## config.mk

```make
export PLATFORM = asap7
export DESIGN_NAME = ni_injector_flat
export DESIGN_NICKNAME = d
export VERILOG_FILES = /design/src/rtl/ni_injector_pkg.sv /design/src/rtl/ni_injector_if.sv /design/src/rtl/ni_word_fifo.sv /design/src/rtl/ni_injector.sv /design/src/flat_wrapper.sv
export SDC_FILE = /design/constraint.sdc
export NUM_CORES = 1
export LEC_CHECK = 0
export BUFFER_PORTS_ARGS = -buffer_cell BUFx2_ASAP7_75t_R
export CAP_MARGIN = 20
export CORE_MARGIN = 1.2
export CORE_UTILIZATION = 54
export CORNER = TC
export DETAILED_ROUTE_END_ITERATION = 8
export PLACE_DENSITY = 0.83
export RECOVER_POWER = 25
export SLEW_MARGIN = 15
export SYNTH_ARGS = -nofsm -noshare
export SYNTH_HDL_FRONTEND = slang
export SYNTH_SLANG_ARGS = --single-unit
```

## constraint.sdc

```tcl
# times in ps, capacitances in fF
create_clock -name clk -period 360 [get_ports clk]
set_clock_uncertainty 15 [all_clocks]
set_input_delay 72 -clock clk [delete_from_list [all_inputs] [get_ports clk]]
set_output_delay 72 -clock clk [all_outputs]
set_load 10 [all_outputs]
```

## src/rtl/ni_injector_pkg.sv

```systemverilog
// ni_injector_pkg: flit, state and width definitions shared by the NI injection stage.
package ni_injector_pkg;
    localparam int DATA_W   = 32;
    localparam int LEN_W    = 4;
    localparam int PKT_ID_W = 8;
    localparam int ADDR_W   = 4;
    localparam int CNT_W    = 16;

    typedef logic [ADDR_W-1:0] PORT_ADDR_t;

    typedef enum logic [1:0] {HEAD, BODY, TAIL, HEADTAIL} FLIT_TYPE_t;

    typedef struct packed {
        FLIT_TYPE_t        flit_type;
        logic [DATA_W-1:0] payload;
    } FLIT_t;

    typedef enum logic [1:0] {NI_IDLE, NI_HEAD, NI_DATA, NI_DONE} NI_STATE_t;

    function automatic logic [DATA_W-1:0] head_payload(
        input logic [PKT_ID_W-1:0] id,
        input logic [LEN_W-1:0]    len,
        input PORT_ADDR_t          dst
    );
        return DATA_W'({id, len, dst});
    endfunction
endpackage

```

## src/rtl/ni_injector_if.sv

```systemverilog
// ni_injector_if: core-side descriptor/word handshakes and router-side flit link.
interface ni_injector_if;
    import ni_injector_pkg::*;
    logic              i_desc_valid;
    PORT_ADDR_t        i_desc_dst;
    logic [LEN_W-1:0]  i_desc_len;
    logic              o_desc_ready;
    logic              i_word_valid;
    logic [DATA_W-1:0] i_word_data;
    logic              o_word_ready;
    logic              i_on_off;
    logic              o_upstream_req;
    FLIT_t             o_flit;
    logic              o_busy;
    logic [CNT_W-1:0]  o_pkt_sent_cnt;

    modport master (
        output i_desc_valid, i_desc_dst, i_desc_len, i_word_valid, i_word_data, i_on_off,
        input  o_desc_ready, o_word_ready, o_upstream_req, o_flit, o_busy, o_pkt_sent_cnt
    );

    modport slave (
        input  i_desc_valid, i_desc_dst, i_desc_len, i_word_valid, i_word_data, i_on_off,
        output o_desc_ready, o_word_ready, o_upstream_req, o_flit, o_busy, o_pkt_sent_cnt
    );
endinterface

```

## src/rtl/ni_word_fifo.sv

```systemverilog
// ni_word_fifo: circular word buffer; pointers carry an extra wrap bit to tell full from empty.
module ni_word_fifo #(
    parameter int DEPTH = 4,
    parameter int WIDTH = 32
) (
    input  logic             clk,
    input  logic             reset_n,
    input  logic             push,
    input  logic [WIDTH-1:0] din,
    input  logic             pop,
    output logic [WIDTH-1:0] dout,
    output logic             full,
    output logic             empty
);
    localparam int AW = $clog2(DEPTH);

    logic [WIDTH-1:0] mem [DEPTH];
    logic [AW:0]      wr_ptr, rd_ptr;

    always_ff @(posedge clk or negedge reset_n) begin
        if (!reset_n) begin
            wr_ptr <= '0;
            rd_ptr <= '0;
        end else begin
            if (push) wr_ptr <= wr_ptr + 1'b1;
            if (pop) rd_ptr <= rd_ptr + 1'b1;
        end
    end

    always_ff @(posedge clk) begin
        if (push) mem[wr_ptr[AW-1:0]] <= din;
    end

    assign dout  = mem[rd_ptr[AW-1:0]];
    assign empty = wr_ptr == rd_ptr;
    assign full  = (wr_ptr[AW] != rd_ptr[AW]) && (wr_ptr[AW-1:0] == rd_ptr[AW-1:0]);
endmodule

```

## src/rtl/ni_injector.sv

```systemverilog
// ni_injector: segments core descriptors and buffered words into HEAD/BODY/TAIL flits
// and injects them into the router under on/off flow control.
module ni_injector
    import ni_injector_pkg::*;
#(
    parameter int FIFO_DEPTH = 4
) (
    input logic          clk,
    input logic          reset_n,
    ni_injector_if.slave ni
);
    NI_STATE_t         state, state_d;
    PORT_ADDR_t        dst_q;
    logic [LEN_W-1:0]  len_q, remaining;
    logic [PKT_ID_W-1:0] pkt_id;
    logic [CNT_W-1:0]  sent_cnt;
    logic              req_q, issue, push, pop, full, empty;
    FLIT_t             flit_q, flit_d;
    logic [DATA_W-1:0] head_word;

    assign push = ni.i_word_valid && ni.o_word_ready;
    assign pop  = issue && state == NI_DATA;

    ni_word_fifo #(.DEPTH(FIFO_DEPTH), .WIDTH(DATA_W)) u_fifo (
        .clk(clk),
        .reset_n(reset_n),
        .push(push),
        .din(ni.i_word_data),
        .pop(pop),
        .dout(head_word),
        .full(full),
        .empty(empty)
    );

    always_comb begin
        state_d = state;
        issue   = 1'b0;
        flit_d  = flit_q;
        case (state)
            NI_IDLE: state_d = ni.i_desc_valid ? NI_HEAD : NI_IDLE;
            NI_HEAD: begin
                issue  = ni.i_on_off;
                flit_d = '{flit_type: (len_q == '0) ? HEADTAIL : HEAD,
                           payload: head_payload(pkt_id, len_q, dst_q)};
                if (issue) state_d = (len_q == '0) ? NI_DONE : NI_DATA;
            end
            NI_DATA: begin
                // an empty FIFO holds the packet in place rather than emitting a bubble
                issue  = ni.i_on_off && !empty;
                flit_d = '{flit_type: (remaining == LEN_W'(1)) ? TAIL : BODY, payload: head_word};
                if (issue && remaining == LEN_W'(1)) state_d = NI_DONE;
            end
            default: state_d = NI_IDLE;
        endcase
    end

    always_ff @(posedge clk or negedge reset_n) begin
        if (!reset_n) begin
            state     <= NI_IDLE;
            dst_q     <= '0;
            len_q     <= '0;
            remaining <= '0;
            pkt_id    <= '0;
            sent_cnt  <= '0;
            req_q     <= 1'b0;
            flit_q    <= '0;
        end else begin
            state <= state_d;
            req_q <= issue;
            if (issue) flit_q <= flit_d;
            if (state == NI_IDLE && ni.i_desc_valid) begin
                dst_q <= ni.i_desc_dst;
                len_q <= ni.i_desc_len;
            end
            if (issue) remaining <= (state == NI_HEAD) ? len_q : remaining - 1'b1;
            if (state == NI_DONE) begin
                sent_cnt <= sent_cnt + 1'b1;
                pkt_id   <= pkt_id + 1'b1;
            end
        end
    end

    assign ni.o_upstream_req = req_q;
    assign ni.o_flit         = flit_q;
    assign ni.o_busy         = state != NI_IDLE;
    assign ni.o_desc_ready   = reset_n && state == NI_IDLE;
    assign ni.o_word_ready   = reset_n && !full;
    assign ni.o_pkt_sent_cnt = sent_cnt;
endmodule

```

## src/flat_wrapper.sv

```systemverilog
// flat-port wrapper written by rule: the top's interface ports become plain ports
module ni_injector_flat import ni_injector_pkg::*;
#(
    parameter int FIFO_DEPTH = 4
)
  (clk, reset_n, ni_i_desc_valid, ni_i_desc_dst, ni_i_desc_len, ni_i_word_valid, ni_i_word_data, ni_i_on_off, ni_o_desc_ready, ni_o_word_ready, ni_o_upstream_req, ni_o_flit, ni_o_busy, ni_o_pkt_sent_cnt);
  ni_injector_if ni_i ();
  input logic clk;
  input logic reset_n;
  input wire logic [$bits(ni_i.i_desc_valid)-1:0] ni_i_desc_valid;
  input wire logic [$bits(ni_i.i_desc_dst)-1:0] ni_i_desc_dst;
  input wire logic [$bits(ni_i.i_desc_len)-1:0] ni_i_desc_len;
  input wire logic [$bits(ni_i.i_word_valid)-1:0] ni_i_word_valid;
  input wire logic [$bits(ni_i.i_word_data)-1:0] ni_i_word_data;
  input wire logic [$bits(ni_i.i_on_off)-1:0] ni_i_on_off;
  output wire logic [$bits(ni_i.o_desc_ready)-1:0] ni_o_desc_ready;
  output wire logic [$bits(ni_i.o_word_ready)-1:0] ni_o_word_ready;
  output wire logic [$bits(ni_i.o_upstream_req)-1:0] ni_o_upstream_req;
  output wire logic [$bits(ni_i.o_flit)-1:0] ni_o_flit;
  output wire logic [$bits(ni_i.o_busy)-1:0] ni_o_busy;
  output wire logic [$bits(ni_i.o_pkt_sent_cnt)-1:0] ni_o_pkt_sent_cnt;
  assign ni_i.i_desc_valid = ni_i_desc_valid;
  assign ni_i.i_desc_dst = ni_i_desc_dst;
  assign ni_i.i_desc_len = ni_i_desc_len;
  assign ni_i.i_word_valid = ni_i_word_valid;
  assign ni_i.i_word_data = ni_i_word_data;
  assign ni_i.i_on_off = ni_i_on_off;
  assign ni_o_desc_ready = ni_i.o_desc_ready;
  assign ni_o_word_ready = ni_i.o_word_ready;
  assign ni_o_upstream_req = ni_i.o_upstream_req;
  assign ni_o_flit = ni_i.o_flit;
  assign ni_o_busy = ni_i.o_busy;
  assign ni_o_pkt_sent_cnt = ni_i.o_pkt_sent_cnt;
  ni_injector #(.FIFO_DEPTH(FIFO_DEPTH)) u_core (.clk(clk), .reset_n(reset_n), .ni(ni_i));
endmodule
```

## Yosys cells after proc, flatten, opt, wreduce, memory -nomap -nowiden

Memory sizes are Yosys's and may differ from the RTL's.
Cells that the tools add are included.
Widths: inputs -> output; s select.

| cells by class | value |
|---|---|
| $add $sub $neg | 5 |
| equal/unequal tests | 9 |
| muxes and demuxes | 12 |
| reductions and logical operators | 16 |

Operators with widths:

| cell | count |
|---|---|
| $pmux 34 s2 | 1 |
| $add 16x1->16 const B | 1 |
| $add 8x1->8 const B | 1 |
| $logic_and 1x1->1 | 8 |
| $mux 2 | 4 |
| $add 3x1->3 const B | 2 |
| $pmux 2 s3 | 1 |
| $eq 2x2->1 const B | 2 |
| $eq 4x1->1 const B | 1 |
| $logic_not 4->1 | 1 |
| $mux 1 | 4 |
| $mux 4 | 1 |
| $ne 2x2->1 const B | 2 |
| $reduce_and 2->1 | 2 |
| $reduce_bool 2->1 | 2 |
| $sub 4x1->4 const B | 1 |
| $eq 3x3->1 | 1 |
| $eq 2x1->1 const B | 1 |
| $eq 2x2->1 | 1 |
| $logic_not 1->1 | 2 |
| $logic_not 2->1 | 1 |
| $pmux 1 s2 | 1 |
| $ne 1x1->1 | 1 |

| storage, ports and cells | value |
|---|---|
| bits in registers | 79 |
| memory bits (writable) | 128 |
| memories kept | 1 |

Memory list:

| memory | depth | bits a word | read ports | clocked after memory_dff | wr ports | line | RTL |
|---|---|---|---|---|---|---|---|
| u_core.u_fifo.mem | 4 | 32 | 1 | 0 | 1 | ni_word_fifo.sv:17 | `logic [WIDTH-1:0] mem [DEPTH];` |

## Logic depth before layout (Yosys ltp)

| logic depth | value |
|---|---|
| depth in word-level cells | 7 |
| depth in mapped cells | 9 |
| depth with buffers taken out | 6 |

## By module

From an unflattened synthesis, not the netlist that was laid out.

| unflattened totals | value |
|---|---|
| cell total of the unflattened synthesis | 1104 |
| area total of the unflattened synthesis | 147.127 µm² |

Modules (own cells, without submodules):

| module | times used | cells each | area an instance (µm²) | sequential area each (µm²) |
|---|---|---|---|---|
| ni_word_fifo | 1 | 737 | 92.393 | 39.599 |
| ni_injector | 1 | 367 | 54.733 | 27.673 |

## Worst setup path before layout

OpenSTA, ideal clock, no wires.

| timing | value |
|---|---|
| path type | register to register |
| start point | register u_core.state[0] |
| end point | register u_core.sent_cnt[15], in the netlist u_core.ni.o_pkt_sent_cnt[15] |
| library setup time | 26.2 ps |
| arrival time | 308.4 ps |
| required time | 318.8 ps |
| path slack | 10.4 ps |
| stages on the path, launching flop included | 6 |
| path buffers | 0 |
| period minus slack after synthesis | 349.6 ps |
| cells stage by stage | DFFASRHQNx1 OR5x1 OR5x1 OR4x1 OR4x1 XNOR2x1 |

| on the way | value |
|---|---|
| cells in the longest elaborated chain, start to end | 1 |

Ends and longest elaborated chain:

| what | line | RTL |
|---|---|---|
| start, declared | ni_injector.sv:12 | `NI_STATE_t state, state_d;` |
| start signal, assigned | ni_injector.sv:68 | `state <= state_d;` |
| $eq 2x2->1 | ni_injector.sv:76 | `if (state == NI_DONE) begin` |
| end signal, assigned | ni_injector.sv:77 | `sent_cnt <= sent_cnt + 1'b1;` |
| end, declared | ni_injector.sv:16 | `logic [CNT_W-1:0] sent_cnt;` |

Every way passes these cells.
A chain may end at the register's enable or synchronous reset.

## Worst setup path in the final report

| timing | value |
|---|---|
| start point | register u_core.u_fifo.rd_ptr[2] |
| end point | output port ni_o_word_ready |

| on the way | value |
|---|---|
| cells in the longest elaborated chain, start to end | 4 |

Ends and longest elaborated chain:

| what | line | RTL |
|---|---|---|
| start, declared | ni_word_fifo.sv:18 | `logic [AW:0] wr_ptr, rd_ptr;` |
| start signal, assigned | ni_word_fifo.sv:26 | `if (pop) rd_ptr <= rd_ptr + 1'b1;` |
| $ne 1x1->1 | ni_word_fifo.sv:36 | `assign full = (wr_ptr[AW] != rd_ptr[AW]) && (wr_ptr[AW-1:0] == rd_ptr[AW-1:0]);` |
| $logic_and 1x1->1 | ni_word_fifo.sv:36 |  |
| $logic_not 1->1 | ni_injector.sv:87 | `assign ni.o_word_ready = reset_n && !full;` |
| $logic_and 1x1->1 | ni_injector.sv:87 |  |
| end, declared | flat_wrapper.sv:17 | `output wire logic [$bits(ni_i.o_word_ready)-1:0] ni_o_word_ready;` |

Every way passes these cells.

==> flow_summary.ini <==
[synth]
synth-seq-cells = 207
synthArstFlopShare_pct = 38.2
synth_top_area_share_pct = 27.5
syn_area_um2 = 136
yosysUniqueCellTypes = 30
yosysWarnings = 1
synthTopCellsByArea = DFFHQNx1 (27%), DFFASRHQNx1 (22%), AO21x1 (12%)
syn_area_per_cell_um2 = 0.140
yosysTopAreaCell = DFFHQNx1
ys.flop_type = DFFHQNx1
netlist_instances = 969
ys_seq_area_share_pct = 49.5

[place]
dp_hpwl_mm = 1.75
place.gp.congestion = 0.549
portBuffers = 98

[setup_path]
cp_max_fo = 3
required_ps = 273
cp-end-kind = primary output
critPathArrivalTime_ps = 274
crit_slowest_cell = DFFASRHQNx1
startpoint_type = flip-flop
cpPeakStageDelay_ps = 67
worstSetupPathType = flip-flop to primary output
crit_chain = XOR2x2, AO31x2, INVx3, BUFx12f

[clock_tree]
clock-sinks = 207
cts_root_buf = BUFx4
clock_path_buffers = 3
insertion_delay_ps = 95
cts_tree = built
clk_pin_slew_worst_paths_ps = 17
numCtsBuffers = 25
cts_htree_levels = 1

[global_route]
grt_remaining_overflow = 0
grt_usage_pct = 9.40
grt_pass1_vias = 8555
grt_pass1_wl_mm = 4.26
grt_max_degree = 80

[timing]
fmax_ghz = 2.77
period_share_pct = 100
setup_viol = 1
tns_ps = -0.934
rsz0062_at_grt = true
relSlewSlack_pct = 58.2
slew_violations = 0
layout_setup_ws_ps = -0.934
worst-slew-pin-transition_ps = 134
whs_ps = -0.0757
hold_viol = 2
finalCriticalPeriod_ps = 361

[routing]
drt_iter0_markers = 191
via_per_inst = 7.06
vias = 9327
ant_nets = 0
drc = 0
first_pass_iters = 4
wl_per_cell_um = 2.03
wl_mm = 2.68

[finish]
num_antenna_cells = 0
drive_above_1_share_pct = 31.5
nets = 1234
num-fill-cells = 1255
final_util_pct = 63.9
multi_input_area_um2 = 59.2
syn2layout_area_growth_pct = 16.4
seq_area_um2 = 67.3

[floorplan]
io_pins = 99
core_um2 = 248
fp.dieW_um = 18.3
dieHeight_um = 18.3
num_rows = 58
initial_core_util_pct = 54.9
dieArea_um2 = 334

[power_and_ir_drop]
power_w = 0.00352
leakage_nw = 120
power_density_nw_per_um2 = 22300
peakVddDrop_uv = 11600

[flow_run]
drv_cap = 0

[status]
violations = hold timing, setup timing
status = complete, but fails checks

[hold_path]
worstHoldPathType = input pin to asynchronous set/reset pin
## sequential cells by signal (all words and copies together), names as in the netlist
register                  count
u_core.u_fifo.mem           128
u_core.ni.o_flit             34
u_core.state                  2
u_core.pkt_id                 8
u_core.remaining              4
u_core.len_q                  4
u_core.ni.o_upstream_req      1
u_core.dst_q                  4
u_core.ni.o_pkt_sent_cnt     16
u_core.u_fifo.wr_ptr          3
u_core.u_fifo.rd_ptr          3
## placed cells by master, fill, tap and decap left out, types with 2 or more instances in the layout
cell type	n
NOR2x1	108
AO21x1	188
INVx1	99
DFFASRHQNx1	79
OR4x1	3
TIEHIx1	79
OR5x1	2
BUFx10	3
DFFHQNx1	128
BUFx6f	7
BUFx8	22
XOR2x2	10
AOI21x1	4
OR3x1	11
AOI211x1	13
OA211x2	53
AND3x1	8
OA21x2	20
AND4x1	21
AND2x2	42
AO221x1	5
NAND2x1	51
OR2x2	5
BUFx2	155
AO22x1	13
BUFx4	5
AOI22x1	4
XNOR2x2	20
OAI21x1	8
BUFx4f	5
BUFx3	26
INVx3	2
## stage by stage
step / worst slack [ps] / area, um2 / hold slack [ps] / instances
after floorplan: 10.4 / 139 / 35.8 / 1047
after global placement: 33.4 / 148 / 43.4 / 1222
after detailed placement: 29.0 / 148 / 43.3 / 1222
after CTS: -13.0 / 158 / 1.10 / 1319
after global routing: -10.8 / 158 / 0.370 / 1321
final: -0.934 / 158 / -0.0757 / 1321
## logic make-up after synthesis
group	count (synthesis)	synth area share (%)
other cells	1	0.0322
simple gates	251	16.5
compound gates	311	23.4
flops	207	49.5
xor+xnor	31	3.67
buf+inv	168	6.98
## metal layers
metal / global-route usage (%) / wire (um)
M2: 23.2 / 1020
M3: 18.6 / 1260
M4: 1.95 / 311
M5: 2.12 / 80
M6: 0 / 0
M7: 0 / 0
## Yosys cell counts, types with 2 or more instances
| cell | instances |
|---|---|
| NOR2x1 | 108 |
| OR5x1 | 2 |
| OR3x1 | 11 |
| INVx1 | 98 |
| AO21x1 | 189 |
| XOR2x2 | 10 |
| OA211x2 | 53 |
| BUFx3 | 8 |
| OR2x2 | 5 |
| AND3x1 | 8 |
| NAND2x1 | 51 |
| XNOR2x2 | 20 |
| AO221x1 | 5 |
| AOI21x1 | 4 |
| OA21x2 | 20 |
| DFFASRHQNx1 | 79 |
| AO22x1 | 13 |
| OR4x1 | 3 |
| AOI22x1 | 4 |
| AOI211x1 | 13 |
| AND4x1 | 21 |
| OAI21x1 | 8 |
| BUFx2 | 61 |
| DFFHQNx1 | 128 |
| AND2x2 | 42 |
## power by group
part           internal (W)  total, W  switching, W
Clock              0.000288  0.000521      0.000233
Sequential          0.00117   0.00138      0.000211
Combinational      0.000770   0.00162      0.000853
## what timing repair did
item                       4_1_cts  5_1_grt
pin swaps                        2        1
gates resized for setup          7        1
setup buffers                    5        1
hold buffers                    49        2
setup endpoints to repair        1        2
hold endpoints to repair       132        5
## path summary, 6_finish.rpt
kind,start,to,slack (ps),depth (start not counted)
worst max-delay path,u_core.u_fifo.rd_ptr[2]$_DFFE_PN0P_,ni_o_word_ready,-0.9,4
worst min-delay path,reset_n,u_core.ni.o_flit[30]$_DFFE_PN0P_,-0.08,2
worst max register to register,u_core.state[0]$_DFFE_PN0P_,u_core.pkt_id[7]$_DFFE_PN0P_,9,6
worst min register to register,u_core.ni.o_flit[32]$_DFFE_PN0P_,u_core.ni.o_flit[32]$_DFFE_PN0P_,42,1
max in group asynchronous,reset_n,u_core.pkt_id[4]$_DFFE_PN0P_,287,2
min in group clk,ni_i_word_data[21],u_core.u_fifo.mem[2][21]$_DFFE_PP_,5,3
## area by class of cell
type	count	share of cell area (%)
multi-input combinational	593	37.4
sequential	207	42.5
inverter	99	2.76
tap	116	2.14
clock buffer	40	3.58
clock inverter	3	0.101
timing repair buffer	184	9.33
tie	79	2.18
## critical path, delay by kind of cell, from the launching register on
| family | cells | cell delay (ps) |
|---|---|---|
| buffers and inverters | 2 | 37 |
| xor gates and xnor gates | 1 | 42 |
| AOI/OAI and AO/OA | 1 | 29 |
| DFF | 1 | 67 |
Note: power is estimated with default switching activity, not from simulation.
